### config.mk
export PLATFORM = asap7
export DESIGN_NAME = cycle_report_tx
export DESIGN_NICKNAME = d
export VERILOG_FILES = /design/src/rtl/lalu_pkg.sv /design/src/rtl/uart_byte_tx.sv /design/src/rtl/cycle_report_tx.sv
export SDC_FILE = /design/constraint.sdc
export NUM_CORES = 1
export LEC_CHECK = 0
export BUFFER_PORTS_ARGS = -buffer_cell BUFx2_ASAP7_75t_R
export CAP_MARGIN = 20
export CORE_UTILIZATION = 55
export CORNER = BC
export DETAILED_ROUTE_END_ITERATION = 8
export MAX_ROUTING_LAYER = M5
export PLACE_DENSITY = 0.76
export SLEW_MARGIN = 20
export SYNTH_ARGS = -nofsm -noshare
export SYNTH_HDL_FRONTEND = slang
export SYNTH_SLANG_ARGS = --single-unit
export TNS_END_PERCENT = 100
### constraint.sdc
# times in ps, capacitances in fF
create_clock -name clk -period 610 [get_ports clk]
set_input_delay 30.5 -clock clk [delete_from_list [all_inputs] [get_ports clk]]
set_output_delay 30.5 -clock clk [all_outputs]
set_load 10 [all_outputs]
### src/rtl/lalu_pkg.sv
// Shared types and constants for the halt-triggered cycle report transmitter.
package lalu_pkg;

  typedef enum logic [2:0] {IDLE, ARM, START, DATA, STOP} rpt_state_t;

  // Frame-level sequencing in the top; bit-level timing lives in uart_byte_tx.
  typedef enum logic [1:0] {FRAME_IDLE, FRAME_ARM, FRAME_SEND} frame_state_t;

  localparam logic [7:0] ASCII_CR     = 8'h0D;
  localparam logic [7:0] ASCII_LF     = 8'h0A;
  localparam int         REPORT_BYTES = 6;

endpackage

### src/rtl/uart_byte_tx.sv
// UART 8N1 byte serializer: a byte accepted on start&&ready drives its start bit from the next edge.
// ready is also high in the last stop-bit cycle, so consecutive bytes run back-to-back.
module uart_byte_tx
  import lalu_pkg::*;
#(
  parameter int CLKS_PER_BIT = 16
) (
  input  logic       clk,
  input  logic       rst,
  input  logic       start,
  input  logic [7:0] data,
  output logic       tx,
  output logic       ready,
  output logic       stopEnd
);

  localparam int BAUD_W = (CLKS_PER_BIT > 1) ? $clog2(CLKS_PER_BIT) : 1;
  localparam logic [BAUD_W-1:0] BAUD_LAST = BAUD_W'(CLKS_PER_BIT - 1);

  rpt_state_t        state, stateNext;
  logic [BAUD_W-1:0] baud, baudNext;
  logic [2:0]        bitIdx, bitIdxNext;
  logic [7:0]        shReg, shRegNext;
  logic              txR, txNext;
  logic              bitEnd;

  assign bitEnd  = (baud == BAUD_LAST);
  assign stopEnd = (state == STOP) && bitEnd;
  assign ready   = (state == IDLE) || stopEnd;
  assign tx      = txR;

  always_comb begin
    stateNext  = state;
    baudNext   = '0;
    bitIdxNext = bitIdx;
    shRegNext  = shReg;
    if (state != IDLE) begin
      baudNext = bitEnd ? '0 : baud + 1'b1;
    end
    case (state)
      START: begin
        if (bitEnd) begin
          stateNext  = DATA;
          bitIdxNext = '0;
        end
      end
      DATA: begin
        if (bitEnd) begin
          shRegNext = {1'b0, shReg[7:1]};
          if (bitIdx == 3'd7) begin
            stateNext = STOP;
          end else begin
            bitIdxNext = bitIdx + 3'd1;
          end
        end
      end
      STOP: begin
        if (bitEnd) begin
          stateNext = IDLE;
        end
      end
      default: stateNext = IDLE;
    endcase
    if (start && ready) begin
      stateNext = START;
      shRegNext = data;
      baudNext  = '0;
    end
    // Line level is registered from the next state so tx never glitches between bits.
    txNext = 1'b1;
    if (stateNext == START) begin
      txNext = 1'b0;
    end else if (stateNext == DATA) begin
      txNext = shRegNext[0];
    end
  end

  always_ff @(posedge clk or posedge rst) begin
    if (rst) begin
      state  <= IDLE;
      baud   <= '0;
      bitIdx <= '0;
      shReg  <= '0;
      txR    <= 1'b1;
    end else begin
      state  <= stateNext;
      baud   <= baudNext;
      bitIdx <= bitIdxNext;
      shReg  <= shRegNext;
      txR    <= txNext;
    end
  end

endmodule

### src/rtl/cycle_report_tx.sv
// On a rising halt, latches the frozen cycle count and sends it once over UART as 4 hex digits + CR LF.
// First start bit 2 edges after the trigger; done pulses as the last stop bit ends.
module cycle_report_tx
  import lalu_pkg::*;
#(
  parameter int CLKS_PER_BIT = 16
) (
  input  logic        clk,
  input  logic        rst,
  input  logic        halt,
  input  logic [15:0] cycle_count,
  output logic        tx,
  output logic        busy,
  output logic        done
);

  localparam logic [2:0] LAST_BYTE = 3'(REPORT_BYTES - 1);

  frame_state_t state, stateNext;
  logic         haltQ;
  logic         trigger;
  logic [15:0]  cntR, cntNext;
  logic [2:0]   byteIdx, byteIdxNext;
  logic         doneR, doneNext;
  logic         byteStart;
  logic [7:0]   byteData;
  logic         txReady;
  logic         txStopEnd;

  function automatic logic [7:0] hexAscii(input logic [3:0] n);
    if (n < 4'd10) begin
      return 8'h30 + {4'h0, n};
    end
    return 8'h37 + {4'h0, n};
  endfunction

  function automatic logic [7:0] frameByte(input logic [15:0] cnt, input logic [2:0] idx);
    case (idx)
      3'd0:    return hexAscii(cnt[15:12]);
      3'd1:    return hexAscii(cnt[11:8]);
      3'd2:    return hexAscii(cnt[7:4]);
      3'd3:    return hexAscii(cnt[3:0]);
      3'd4:    return ASCII_CR;
      default: return ASCII_LF;
    endcase
  endfunction

  assign trigger = halt & ~haltQ;
  assign busy    = (state != FRAME_IDLE);
  assign done    = doneR;

  always_comb begin
    stateNext   = state;
    cntNext     = cntR;
    byteIdxNext = byteIdx;
    doneNext    = 1'b0;
    byteStart   = 1'b0;
    byteData    = frameByte(cntR, byteIdx);
    case (state)
      FRAME_IDLE: begin
        if (trigger) begin
          stateNext = FRAME_ARM;
        end
      end
      // The counter stops on the trigger edge itself, so the count is sampled one edge later.
      FRAME_ARM: begin
        cntNext     = cycle_count;
        byteIdxNext = '0;
        byteStart   = txReady;
        byteData    = frameByte(cycle_count, 3'd0);
        stateNext   = FRAME_SEND;
      end
      FRAME_SEND: begin
        if (txStopEnd) begin
          if (byteIdx < LAST_BYTE) begin
            byteIdxNext = byteIdx + 3'd1;
            byteStart   = 1'b1;
            byteData    = frameByte(cntR, byteIdx + 3'd1);
          end else begin
            stateNext = FRAME_IDLE;
            doneNext  = 1'b1;
          end
        end
      end
      default: stateNext = FRAME_IDLE;
    endcase
  end

  always_ff @(posedge clk or posedge rst) begin
    if (rst) begin
      state   <= FRAME_IDLE;
      haltQ   <= 1'b0;
      cntR    <= '0;
      byteIdx <= '0;
      doneR   <= 1'b0;
    end else begin
      state   <= stateNext;
      haltQ   <= halt;
      cntR    <= cntNext;
      byteIdx <= byteIdxNext;
      doneR   <= doneNext;
    end
  end

  uart_byte_tx #(
    .CLKS_PER_BIT(CLKS_PER_BIT)
  ) uByteTx (
    .clk    (clk),
    .rst    (rst),
    .start  (byteStart),
    .data   (byteData),
    .tx     (tx),
    .ready  (txReady),
    .stopEnd(txStopEnd)
  );

endmodule

=== Yosys cells after proc, flatten, opt, wreduce, memory -nomap -nowiden ===
Cells that the tools add are included.

* Flip-flop bits (word level): 42
* Word-level logic and storage cells: 149
* Bits of input ports: 19
* Output and inout port bits: 3

* Mux-type cells: 76
* Magnitude comparators: 6
* Eq/ne operators: 24
* Reduce and logical (&&, ||, !) cells: 17
* Add/sub/neg operators: 13
* Bitwise gates (word level): 2

{| class="wikitable"
|+ Operators with widths
! kind !! count
|-
| 2-to-1 mux 8 bit || 19
|-
| one-hot mux 8 bit (5 select lines) || 2
|-
| adder 6 x 4 -> 7 bit, first input constant || 10
|-
| 2-to-1 mux 1 bit || 33
|-
| 2-to-1 mux 3 bit || 10
|-
| == test 3 x 2 -> 1 bit, second input constant || 8
|-
| less-than comparator 4 bit, second input constant || 5
|-
| one-hot mux 8 bit (2 select lines) || 1
|-
| == test 3 bit, second input constant || 4
|-
| 2-to-1 mux 4 bit || 3
|-
| one-hot mux 3 bit (2 select lines) || 2
|-
| nonzero test 2 bit || 5
|-
| zero test 3 bit || 3
|-
| one-hot mux 3 bit (3 select lines) || 1
|-
| inequality test 2 bit, second input constant || 4
|-
| adder 3 x 1 -> 3 bit, second input constant || 2
|-
| == test 3 x 1 -> 1 bit, second input constant || 2
|-
| 2-to-1 mux 2 bit || 3
|-
| inequality test 2 x 1 -> 1 bit, second input constant || 3
|-
| one-hot mux 2 bit (3 select lines) || 1
|-
| AND reduction 3 bit || 2
|-
| adder 4 x 1 -> 4 bit, second input constant || 1
|-
| == test 4 bit, second input constant || 1
|-
| AND reduction 4 bit || 1
|-
| other kinds (11) || 12
|}

=== Longest topological paths before layout ===
Gate-level depths: netlist of the first run.

* Depth in word-level cells: 14
* Depth in mapped cells: 8
* Mapped depth without buffers: 6

=== Cells and area by module ===
A second synthesis of the first run with hierarchy kept.

* Cells, all modules: 311
* Area, all modules: 40.911 sq um

{| class="wikitable"
|+ By module, submodules not included
! module !! sequential area each (sq um) !! cells each !! instances !! area each (sq um)
|-
| cycle_report_tx || 8.719 || 217 || 1 || 26.667
|-
| uart_byte_tx || 7.203 || 94 || 1 || 14.245
|}

=== Worst setup path after synthesis of the first run ===
No wires, ideal clock.

* Path kind: reg-to-reg
* From: register uByteTx.baud[0]
* To: register uByteTx.shReg[0]
* Setup time: 14.9 ps
* Arrival time: 207.2 ps
* Clock period less this slack: 222.1 ps
* Data required time: 595.1 ps
* Buffers on the path: 2
* Setup slack: 387.9 ps
* Stages on the path, launching flop included: 9
* Cell sequence: DFFASRHQNx1 OR4x1 BUFx6f OR4x1 BUFx6f NAND2x1 AO211x2 OA21x2 AO32x1

* Cells in the longest elaborated chain, start to end: 6
* Elaborated cells on any way between the ends: 11
* Those cells by class: 1 x eq/ne; 7 x mux; 3 x reduce/logical

{| class="wikitable"
|+ Ends and longest elaborated chain
! element !! line !! source
|-
| start, declared || uart_byte_tx.sv:21 || <nowiki>logic [BAUD_W-1:0] baud, baudNext;</nowiki>
|-
| start signal, assigned || uart_byte_tx.sv:87 || <nowiki>baud <= baudNext;</nowiki>
|-
| == test 4 bit * || uart_byte_tx.sv:27 || <nowiki>assign bitEnd = (baud == BAUD_LAST);</nowiki>
|-
| logical AND 1 bit || uart_byte_tx.sv:28 || <nowiki>assign stopEnd = (state == STOP) && bitEnd;</nowiki>
|-
| 2-to-1 mux 1 bit or logical OR 1 bit (tied branches) || cycle_report_tx.sv:74, uart_byte_tx.sv:29 ||
|-
| one-hot mux 1 bit (2 select lines) || cycle_report_tx.sv:59 || <nowiki>case (state)</nowiki>
|-
| logical AND 1 bit || uart_byte_tx.sv:64 || <nowiki>if (start && ready) begin</nowiki>
|-
| 2-to-1 mux 8 bit * || uart_byte_tx.sv:64 ||
|-
| named net uByteTx.shRegNext[0] || uart_byte_tx.sv:23 || <nowiki>logic [7:0] shReg, shRegNext;</nowiki>
|-
| end signal, assigned || uart_byte_tx.sv:89 || <nowiki>shReg <= shRegNext;</nowiki>
|-
| end, declared || uart_byte_tx.sv:23 ||
|}

The timed path passes the listed nets; every way through them passes the cells marked *. The select of a mux whose other input is x is not followed.
A chain may end at the register's enable or synchronous reset.

=== Worst setup path after layout of the first run ===
* From: register state[0]
* To: register uByteTx.shReg[2]

* Cells in the longest elaborated chain, start to end: 5
* Elaborated cells on any way between the ends: 9
* Those cells by class: 2 x eq/ne; 3 x mux; 4 x reduce/logical

{| class="wikitable"
|+ Ends and longest elaborated chain
! element !! line !! source
|-
| start, declared || cycle_report_tx.sv:19 || <nowiki>frame_state_t state, stateNext;</nowiki>
|-
| start signal, assigned || cycle_report_tx.sv:97 || <nowiki>state <= stateNext;</nowiki>
|-
| == test 2 bit or == test 2 x 1 -> 1 bit (tied branches) || cycle_report_tx.sv:59 ||
|-
| one-hot mux 1 bit (2 select lines) || cycle_report_tx.sv:59 ||
|-
| logical AND 1 bit || uart_byte_tx.sv:64 ||
|-
| nonzero test 2 bit (no line) || - ||
|-
| AND reduction 2 bit (no line) || - ||
|}

Several ways; a longest one is shown, not always the timed one.

==> results.md, run 1 <==
- Final setup margin: 322 ps
- Leading post-synthesis cells by cell area: DFFASRHQNx1 (39%), OA21x2 (6.4%), OR3x1 (6.4%)
- Final setup violation count: 0
- DRT Wirelength: 721 um
- Post-DP HPWL: 554 um
- FF+latch count, synth: 41
- Ant diodes: 0
- Global-route wire length before repair: 1.21 mm
- Antenna-violating nets left: 0
- Starting density of the core: 56.2%
- Vias after detailed routing: 2874
- Comb pwr share: 48.7%
- Measured slew at the worst slew-check pin: 99.7 ps
- Final net count: 375
- Clk sinks: 41
- Slew headroom: 68.9%
- Max-cap violation count: 0
- Row Count: 31
- Leading area contributor after synthesis: DFFASRHQNx1
- Layout area overhead: 12.9%
- Critical Path Start Type: flip-flop
- Post-Syn Instances: 297
- Largest net degree at the start of global routing: 42
- Vias in the first global route: 2700
- PD cells: 11500 nW/um2
- Post_cts resized: 0
- Worst path cell trace: INVx1 > AND2x2 > OA211x2 > NOR2x1 > OR2x2 > OA21x2
- GRT Residual Overflow: 0
- Pint: 0.000318 W
- Total CTS buffers: 5
- Final hold violations: 0
- IO Pins: 22
- # port buffers: 21
- Syn Std Cell Area: 39.7 um2
- DR iter-0 viols: 93
- Fmax: 3.47 GHz
- Setup CP Type: reg -> reg
- Worst Path Arrival: 315 ps
- Unrepaired setup endpoints after global routing: no
- Sw Share: 38.4%
- Sequential element share of the synthesized area: 39.2%
- Peak VDD IR: 2.85 mV
- DIE WIDTH: 10.5 um
- Post-synth ARST share: 100%
- GRT Max-Usage Layer: M2
- Net Sw Power: 0.000198 W
- Max Fanout on Critical Path: 21
- Final min period: 288 ps
- Worst path top cell family by delay: simple AND/OR/NAND/NOR gates
- Wire length on M2: 273 um
- Crit-path max cell delay: 79 ps
- M3 routed WL: 388 um
- Die span in y: 10.5 um
- Status: finished clean
- Max Slew Vio Count: 0
- # hold bufs at CTS: 2
- Synth top area share: 39.2%
- Vias per cell: 6.86
- Final period util: 47.2%
- GR Util M2: 18.7%
- M3 global-route usage: 18.5%
- Slowest cell on crit path: DFFASRHQNx1
- Total power: 0.000516 W
- H-tree Lvls: 2
- Main flop type after synthesis: DFFASRHQNx1
- Share of layout cells above drive strength 1: 25.8%
- Routed length per placed instance: 1.72 um
- M4 Resource Use GR: 1.58%
- DR WL M4: 47 um
- Sequential fraction of design power: 38.0%
- Setup total negative slack: 0 ps
- Leakage Power: 22.5 nW
- Clock Tree Buf Depth: 2
- Worst Skew: 4.25 ps
- Residual DRC count: 0
- Core Region: 70.5 um2
- Clk root buf: BUFx2
- Final Wtd Congestion: 0.609
- Worst Hold Class: in -> reg
- Setup bufs post-CTS: 0
- Die area: 110 um2
- Distinct cell type count of the synthesized netlist: 34
- Reg clk slew, reported paths: 29 ps
- Overall Global Routing Usage: 10.9%
- Dpl ws: 329 ps
- Skew-Pair Late Insertion Delay: 40 ps
- First-pass DRT Iterations: 3
- CTS tree: done
- Synthesized area per cell: 0.134 um2
- Clock power share: 13.3%
- Critical Path RT: 637 ps
- CP endpoint kind: flip-flop
- Worst Path Buf+Inv: 1
- Synth warn: 1
-- metal layers --
| layer | up-vias | share of wire [%] |
|---|---|---|
| M1 | 1139 | - |
| M2 | 1569 | 38 |
| M3 | 148 | 54 |
| M4 | 18 | 6.5 |
| M5 | 0 | 1.5 |
| M6 | 0 | 0 |
| M7 | - | 0 |
-- area by class of cell --
| cell class | instances | area, um2 |
|---|---|---|
| Tie cell | 41 | 1.79 |
| Tap cell | 62 | 1.81 |
| Timing Repair Buffer | 25 | 1.84 |
| Multi-Input combinational cell | 210 | 21.5 |
| Clock buffer | 8 | 0.904 |
| Sequential cell | 41 | 15.5 |
| Inverter | 32 | 1.40 |
| Fill cell | 413 | 25.7 |
-- worst register-to-register path: stages (launching register included) --
cell	delay, ps
DFFASRHQNx1	79
INVx1	23
AND2x2	41
OA211x2	45
NOR2x1	42
OR2x2	31
OA21x2	15
-- synth_stat cells, drive strengths merged (2+ instances only) --
cell       number
AND4            7
AO22            6
AO222           2
AOI21           6
INV            32
AO21           23
AO32            5
DFFASRHQN      41
OA211           3
OR5             2
OR3            30
AO221           3
BUF            13
OR2             2
NOR2           10
AOI22           5
XNOR2           5
AND3           20
AND2           17
OR4            10
OAI21           5
OA21           25
NAND2          18
-- placed cells by master (no fill, tap or decap) --
master,n
DFFASRHQNx1,41
TIEHIx1,41
INVx1,32
BUFx2,30
OR3x1,29
OA21x2,25
AO21x1,22
AND3x1,20
NAND2x1,18
AND2x2,17
OR4x1,10
NOR2x1,10
AND4x1,7
AOI21x1,6
AO22x1,6
AOI22x1,5
OAI21x1,5
AO32x1,5
XNOR2x2,5
AO221x1,3
OA211x2,3
OR5x1,2
OR2x2,2
AO222x2,2
BUFx12,2
NOR3x2,1
OR3x2,1
AND5x1,1
AOI211x1,1
AO21x2,1
OAI22x1,1
AO211x2,1
XOR2x2,1
BUFx3,1
-- path summary, 6_finish.rpt --
kind	from	to	slack (ps)	depth (start not counted)
min in group asynchronous	rst	byteIdx[1]	14	3
setup reg to reg	state[0]	uByteTx.shReg[2]	322	6
hold / removal	cycle_count[6]	cntR[6]	2	2
setup / recovery	state[0]	uByteTx.shReg[2]	322	6
hold reg to reg	haltQ	state[0]	39	1
max in group asynchronous	rst	uByteTx.tx	553	3
-- flip-flops by register name, summed over array words and instances (netlist names) --
| signal | cells |
|---|---|
| uByteTx.shReg | 7 |
| uByteTx.bitIdx | 3 |
| done | 1 |
| uByteTx.state | 3 |
| uByteTx.baud | 4 |
| cntR | 16 |
| haltQ | 1 |
| byteIdx | 3 |
| state | 2 |
| uByteTx.tx | 1 |
-- logic make-up (layout without fill, tap and decap cells) --
logic type	after synthesis	count (layout)	share of synthesized area [%]
simple gates	118	118	27.4
buf+inv	45	65	6.51
compound gates	86	86	24.3
flops	41	41	39.2
xor+xnor	6	6	2.43
other cells	1	41	0.110
-- through the flow --
| step | utilization (%) | instance area, um2 | instances | hold WS, ps |
|---|---|---|---|---|
| after global placement | 61.9 | 43.7 | 408 | 32.8 |
| after CTS | 63.4 | 44.7 | 418 | 2.09 |
| after global routing | 63.5 | 44.8 | 419 | 0.680 |
| after detailed placement | 61.9 | 43.7 | 408 | 32.9 |
| final | 63.5 | 44.8 | 419 | 2.46 |
| after floorplan | - | 41.4 | 337 | 20.5 |
-- power by group through the flow --
stage | clock network, W | registers, W | logic (W)
2_1_floorplan | 0 | 0.000187 | 0.000237
3_3_place_gp | 0 | 0.000198 | 0.000248
3_5_place_dp | 0 | 0.000199 | 0.000249
4_1_cts | 0.0000693 | 0.000196 | 0.000250
5_1_grt | 0.0000718 | 0.000200 | 0.000262
6_report | 0.0000684 | 0.000196 | 0.000251
Power figures use the tool's default switching activity.
==> inputs of run 2 (changes only) <==
==> constraint.sdc (replaced) <==
# times in ps, capacitances in fF
create_clock -name clk -period 290 [get_ports clk]
set_input_delay 14.5 -clock clk [delete_from_list [all_inputs] [get_ports clk]]
set_output_delay 14.5 -clock clk [all_outputs]
set_load 10 [all_outputs]
==> run 2 against run 1 <==
Compared with the run above:
- flip-flop and latch count stayed put
- register-to-register slack worse by 300 ps
- final cell count is 5.3% higher
- largest cell class unchanged
- largest power group unchanged
- highest routed layer unchanged
==> results.md, run 2 (synthesis gave the netlist of run 1 again) <==
- Fin util: 65.6% (was 63.5%)
- Comb pwr share: 50.8% (was 48.7%)
- CTS tree: done (unchanged)
- Worst setup path endpoint: uByteTx.shReg[2] (unchanged)
- Skew-Pair Late Insertion Delay: 40 ps (about the same)
- Slew headroom: 72.5% (was 68.9%)
- Antenna-violating nets left: 0 (unchanged)
- Pint: 0.000648 W (was 0.000318 W)
- Final setup violation count: 0 (unchanged)
- Max-cap violation count: 0 (unchanged)
- Max Slew Vio Count: 0 (unchanged)
- Reg2reg start: uByteTx.baud[0] (was state[0])
- DIE WIDTH: 10.5 um (unchanged)
- Final Wtd Congestion: 0.569 (was 0.609)
- Final hold violations: 0 (unchanged)
- Leakage Power: 23.5 nW (was 22.5 nW)
- Overall Global Routing Usage: 11.6% (was 10.9%)
- Max Fanout on Critical Path: 14 (was 21)
- Worst Path Buf+Inv: 0 (was 1)
- Post-DP HPWL: 584 um (was 554 um)
- Status: finished clean (unchanged)
- GRT Residual Overflow: 0 (unchanged)
- Capturing point of the worst reg2reg path: uByteTx.shReg[2] (unchanged)
- First-pass DRT Iterations: 4 (was 3)
- Unrepaired setup endpoints after global routing: no (unchanged)
- Peak VDD IR: 4.91 mV (was 2.85 mV)
- DR iter-0 viols: 74 (was 93)
- Setup CP Type: reg -> reg (unchanged)
- Ant diodes: 0 (unchanged)
- # port buffers: 21 (unchanged)
- Core Region: 70.5 um2 (unchanged)
- Setup total negative slack: 0 ps (unchanged)
- H-tree Lvls: 2 (unchanged)
- Post_cts resized: 0 (unchanged)
- Vias per cell: 6.92 (was 6.86)
- Worst Path Arrival: 291 ps (was 315 ps)
- Setup bufs post-CTS: 0 (unchanged)
- Die area: 110 um2 (unchanged)
- Final min period: 264 ps (was 288 ps)
- Worst Hold Class: in -> reg (unchanged)
- Sw Share: 39.6% (was 38.4%)
- Total CTS buffers: 5 (unchanged)
- CP endpoint kind: flip-flop (unchanged)
- Top reg by flops: cntR (unchanged)
- Reg2Reg Depth: 6 (unchanged)
- Most common cell after layout, fill and taps aside: BUFx2
- Slowest cell on crit path: DFFASRHQNx1 (unchanged)
- Commonest non-fill, non-tap cells in the layout: BUFx2 (48), DFFASRHQNx1 (41), TIEHIx1 (41) (was DFFASRHQNx1 (41), TIEHIx1 (41), INVx1 (32))
- Largest net degree at the start of global routing: 30 (was 42)
- Clock power share: 10.9% (was 13.3%)
- Vias in the first global route: 2771 (was 2700)
- Final net count: 397 (was 375)
- Critical Path Start Type: flip-flop (unchanged)
- Starting density of the core: 56.2% (unchanged)
- Share of layout cells above drive strength 1: 30.1% (was 25.8%)
- Residual DRC count: 0 (unchanged)
- Total power: 0.00107 W (was 0.000516 W)
- Die span in y: 10.5 um (unchanged)
- Global-route wire length before repair: 1.29 mm (was 1.21 mm)
- Vias after detailed routing: 3053 (was 2874)
- Sequential fraction of design power: 38.3% (was 38.0%)
- Reg2reg setup slack: 26 ps (was 322 ps)
- Largest regs: cntR (16), uByteTx.shReg (7), uByteTx.baud (4) (unchanged)
- Worst hold path cell count: 3 (was 2)
- Filler cells: 389 (was 413)
- Hold_sp: cycle_count[14] (was cycle_count[6])
- IO Pins: 22 (unchanged)
- Reg clk slew, reported paths: 29 ps (about the same)
- Fmax: 3.79 GHz (was 3.47 GHz)
- Clk root buf: BUFx2 (unchanged)
- Final period util: 91.0% (was 47.2%)
- Critical Path Source: uByteTx.baud[0] (was state[0])
- Net Sw Power: 0.000425 W (was 0.000198 W)
- Worst Skew: 3.94 ps (was 4.25 ps)
- Layout area overhead: 16.5% (was 12.9%)
- CP Depth: 6 (unchanged)
- Worst path top cell family by delay: simple AND/OR/NAND/NOR gates (unchanged)
- Row Count: 31 (unchanged)
- Measured slew at the worst slew-check pin: 88.0 ps (was 99.7 ps)
- # hold bufs at CTS: 21 (was 2)
- DRT Wirelength: 786 um (was 721 um)
- Clock Tree Buf Depth: 2 (unchanged)
- Routed length per placed instance: 1.78 um (was 1.72 um)
- Crit-path max cell delay: 58 ps (was 79 ps)
- Worst path cell trace: OR4x1 > NOR3x2 > AND3x1 > NOR2x1 > NAND2x1 > OA21x2 (was INVx1 > AND2x2 > OA211x2 > NOR2x1 > OR2x2 > OA21x2)
- PD cells: 23200 nW/um2 (was 11500 nW/um2)
- Clk sinks: 41 (unchanged)
- Largest register FFs: 16 (unchanged)
- Critical Path RT: 318 ps (was 637 ps)
run 2: cell count changes in the layout (fill, tap and decap cells not counted), sizes merged:
cell,change
BUF,+21
INV,+1
run 2: how the worst min path moves through the flow:
stage	to	slack, ps
2_1_floorplan	haltQ	5
3_3_place_gp	haltQ	17
3_5_place_dp	haltQ	17
4_1_cts	cntR[14]	2
5_1_grt	cntR[14]	2
6_report	cntR[14]	3
run 2: final cells by class:
class,instances,area [um2],share of cell area [%]
timing repair buffer,47,3.50,7.57
tap,62,1.81,3.91
clock buffer,7,0.612,1.32
sequential,41,15.5,33.6
clock inverter,1,0.0729,0.158
inverter,32,1.40,3.03
tie,41,1.79,3.88
multi-input combinational,210,21.5,46.5
run 2: through the flow:
step	std cells	hold slack, ps	setup slack, ps	instance area [um2]
global route	441	2.15	15.6	46.2
CTS	441	1.70	28.2	46.2
finish	441	2.72	26.1	46.2
global placement	412	16.6	40.0	44.0
detailed placement	412	16.6	34.1	44.0
floorplan	337	4.53	67.9	41.4
run 2: routing by layer:
layer  share of wire (%)  global-route usage (%)  wire, um  vias up
M1                     -                       -         -     1183
M3                    57                    20.9       451      144
M6                     0                       -         0        0
M5                   1.4                    1.64        11        0
M4                   5.9                    1.91        46       19
M2                    35                    18.4       276     1707
M7                     0                       -         0        -
run 2: worst register-to-register path, stage delays in order, from the launching register on:
cell and delay, ps:
DFFASRHQNx1 58, OR4x1 55, NOR3x2 25, AND3x1 28, NOR2x1 39, NAND2x1 27
OA21x2 18
run 2: power by group through the flow:
stage | combinational [W] | clock, W | sequential (W)
floorplan | 0.000498 | 0 | 0.000394
global placement | 0.000530 | 0 | 0.000415
detailed placement | 0.000533 | 0 | 0.000417
CTS | 0.000541 | 0.000117 | 0.000410
global route | 0.000564 | 0.000121 | 0.000418
finish | 0.000545 | 0.000117 | 0.000411
==> inputs of run 3 (changes only) <==
--- a/config.mk
+++ b/config.mk
@@ -5,13 +5,14 @@
 export SDC_FILE = /design/constraint.sdc
 export NUM_CORES = 1
 export LEC_CHECK = 0
-export BUFFER_PORTS_ARGS = -buffer_cell BUFx2_ASAP7_75t_R
 export CAP_MARGIN = 20
+export CORE_MARGIN = 0.5
 export CORE_UTILIZATION = 55
 export CORNER = BC
 export DETAILED_ROUTE_END_ITERATION = 8
+export DONT_BUFFER_PORTS = 1
 export MAX_ROUTING_LAYER = M5
-export PLACE_DENSITY = 0.76
+export PLACE_DENSITY = 0.73
 export SLEW_MARGIN = 20
 export SYNTH_ARGS = -nofsm -noshare
 export SYNTH_HDL_FRONTEND = slang
==> run 3 against run 2 <==
Compared with the run above:
- die area decreased by 18%
- count of clock-buffer cells in the layout decreased by 1
- via count shrank 1.7%
- global-route usage is 2.8 points higher
- largest cell class unchanged
- critical path depth unchanged
- combinational power is 2% higher
- clock power rose by 7%
- design area about the same
- utilization about the same
==> results.md, run 3 (synthesis gave the netlist of run 1 again) <==
- Setup total negative slack: 0 ps (unchanged)
- CP endpoint kind: flip-flop (unchanged)
- Sequential fraction of design power: 37.6% (was 38.3%)
- Leakage Power: 24.1 nW (was 23.5 nW)
- Vias after detailed routing: 3000 (was 3053)
- # port buffers: 0 (was 21)
- Measured slew at the worst slew-check pin: 158 ps (was 88.0 ps)
- Residual DRC count: 0 (unchanged)
- Die area: 90.1 um2 (was 110 um2)
- Share of layout cells above drive strength 1: 29.9% (was 30.1%)
- Largest register FFs: 16 (unchanged)
- Largest net degree at the start of global routing: 26 (was 30)
- Total CTS buffers: 5 (unchanged)
- Worst path top cell family by delay: simple AND/OR/NAND/NOR gates (unchanged)
- Worst Path Arrival: 287 ps (was 291 ps)
- Post-DP HPWL: 569 um (was 584 um)
- Comb pwr share: 50.9% (was 50.8%)
- Overall Global Routing Usage: 14.5% (was 11.6%)
- H-tree Lvls: 2 (unchanged)
- DRT Wirelength: 764 um (was 786 um)
- GRT Residual Overflow: 0 (unchanged)
- Final net count: 396 (was 397)
- CTS tree: done (unchanged)
- Critical Path Start Type: flip-flop (unchanged)
- Final Wtd Congestion: 0.566 (was 0.569)
- IO Pins: 22 (unchanged)
- Slowest cell on crit path: DFFASRHQNx1 (unchanged)
- Filler cells: 401 (was 389)
- Final setup violation count: 0 (unchanged)
- Clk sinks: 41 (unchanged)
- Antenna-violating nets left: 0 (unchanged)
- Core Region: 70.5 um2 (unchanged)
- Final min period: 257 ps (was 264 ps)
- Unrepaired setup endpoints after global routing: no (unchanged)
- Top reg by flops: cntR (unchanged)
- Die span in y: 9.49 um (was 10.5 um)
- Setup bufs post-CTS: 0 (unchanged)
- Max Fanout on Critical Path: 14 (unchanged)
- Max-cap violation count: 0 (unchanged)
- Starting density of the core: 56.2% (unchanged)
- PD cells: 23600 nW/um2 (was 23200 nW/um2)
- Routed length per placed instance: 1.74 um (was 1.78 um)
- Layout area overhead: 16.5% (about the same)
- Net Sw Power: 0.000429 W (was 0.000425 W)
- Clock Tree Buf Depth: 2 (unchanged)
- Vias in the first global route: 2801 (was 2771)
- Fin util: 65.5% (was 65.6%)
- Reg clk slew, reported paths: 29 ps (about the same)
- Pint: 0.000661 W (was 0.000648 W)
- Sw Share: 39.4% (was 39.6%)
- Placed instance area: 42.5 um2 (was 44.0 um2)
- Largest regs: cntR (16), uByteTx.shReg (7), uByteTx.baud (4) (unchanged)
- Worst Path Buf+Inv: 0 (unchanged)
- Commonest non-fill, non-tap cells in the layout: BUFx2 (46), DFFASRHQNx1 (41), TIEHIx1 (41) (was BUFx2 (48), DFFASRHQNx1 (41), TIEHIx1 (41))
- Fmax: 3.89 GHz (was 3.79 GHz)
- Peak VDD IR: 5.31 mV (was 4.91 mV)
- DR iter-0 viols: 60 (was 74)
- Crit-path max cell delay: 57 ps (was 58 ps)
- Status: finished clean (unchanged)
- Worst path cell trace: OR4x1 > NOR3x2 > AND3x1 > NOR2x1 > NAND2x1 > OA21x2 (unchanged)
- Worst Hold Class: in -> reg (unchanged)
- Row Count: 31 (unchanged)
- Clock power share: 11.5% (was 10.9%)
- Design area: 46.2 um2 (about the same)
- Vias per cell: 6.82 (was 6.92)
- Global-route wire length before repair: 1.27 mm (was 1.29 mm)
- Final period util: 88.6% (was 91.0%)
- Most common cell after layout, fill and taps aside: BUFx2 (unchanged)
- Setup CP Type: reg -> reg (unchanged)
- Ant diodes: 0 (unchanged)
- Max Slew Vio Count: 0 (unchanged)
- Critical Path RT: 320 ps (was 318 ps)
- DIE WIDTH: 9.49 um (was 10.5 um)
- Clk root buf: BUFx2 (unchanged)
- Worst Skew: 4.87 ps (was 3.94 ps)
- First-pass DRT Iterations: 4 (unchanged)
- Slew headroom: 50.7% (was 72.5%)
- Placed instance count: 391 (was 412)
- Non-filler cells, final: 440 (was 441)
- Final hold violations: 0 (unchanged)
- Post_cts resized: 0 (unchanged)
- # hold bufs at CTS: 40 (was 21)
- Skew-Pair Late Insertion Delay: 41 ps (was 40 ps)
- Reg2reg setup slack: 33 ps (was 26 ps)
[run 3: layer usage]
layer	global-route usage (%)	wire (um)	part of all wire [%]	up-vias
M1	-	-	-	1181
M2	23.5	265	35	1627
M3	25.6	424	55	171
M4	2.26	60	7.9	21
M5	2.30	13	1.7	0
M6	-	0	0	0
M7	-	0	0	-
[run 3: through the flow]
stage	hold slack [ps]	power [W]	setup WS [ps]
CTS	0.365	0.00109	34.1
global route	0.484	0.00112	27.4
global placement	4.61	0.000934	39.6
floorplan	4.53	0.000892	67.9
finish	2.05	0.00109	33.1
detailed placement	4.60	0.000939	36.7
[run 3: final timing paths]
path / end / cells after the start / startpoint
worst max-delay path: uByteTx.shReg[2] / 6 / uByteTx.baud[0]
worst min-delay path: cntR[15] / 3 / cycle_count[15]
worst max register to register: uByteTx.shReg[2] / 6 / uByteTx.baud[0]
worst min register to register: state[0] / 1 / haltQ
max in group asynchronous: cntR[12] / 3 / rst
min in group asynchronous: uByteTx.shReg[0] / 2 / rst
[run 3: final cells by class]
cell class / count / area (um2) / area share (%)
clock buffer: 6 / 0.598 / 1.29
clock inverter: 2 / 0.146 / 0.316
tie: 41 / 1.79 / 3.88
inverter: 32 / 1.40 / 3.03
timing repair buffer: 46 / 3.43 / 7.42
multi-input combinational: 210 / 21.5 / 46.5
sequential: 41 / 15.5 / 33.6
tap: 62 / 1.81 / 3.91
[run 3: worst register-to-register path, stage delays in order, from the launching register on]
cell	delay [ps]
DFFASRHQNx1	57
OR4x1	55
NOR3x2	26
AND3x1	27
NOR2x1	39
NAND2x1	25
OA21x2	18
[run 3: power by group through the flow]
| stage | Combinational, W | Sequential [W] | Clock [W] |
|---|---|---|---|
| after detailed placement | 0.000522 | 0.000417 | 0 |
| after global placement | 0.000519 | 0.000415 | 0 |
| final | 0.000554 | 0.000410 | 0.000125 |
| after CTS | 0.000550 | 0.000410 | 0.000128 |
| after floorplan | 0.000498 | 0.000394 | 0 |
| after global routing | 0.000572 | 0.000417 | 0.000133 |
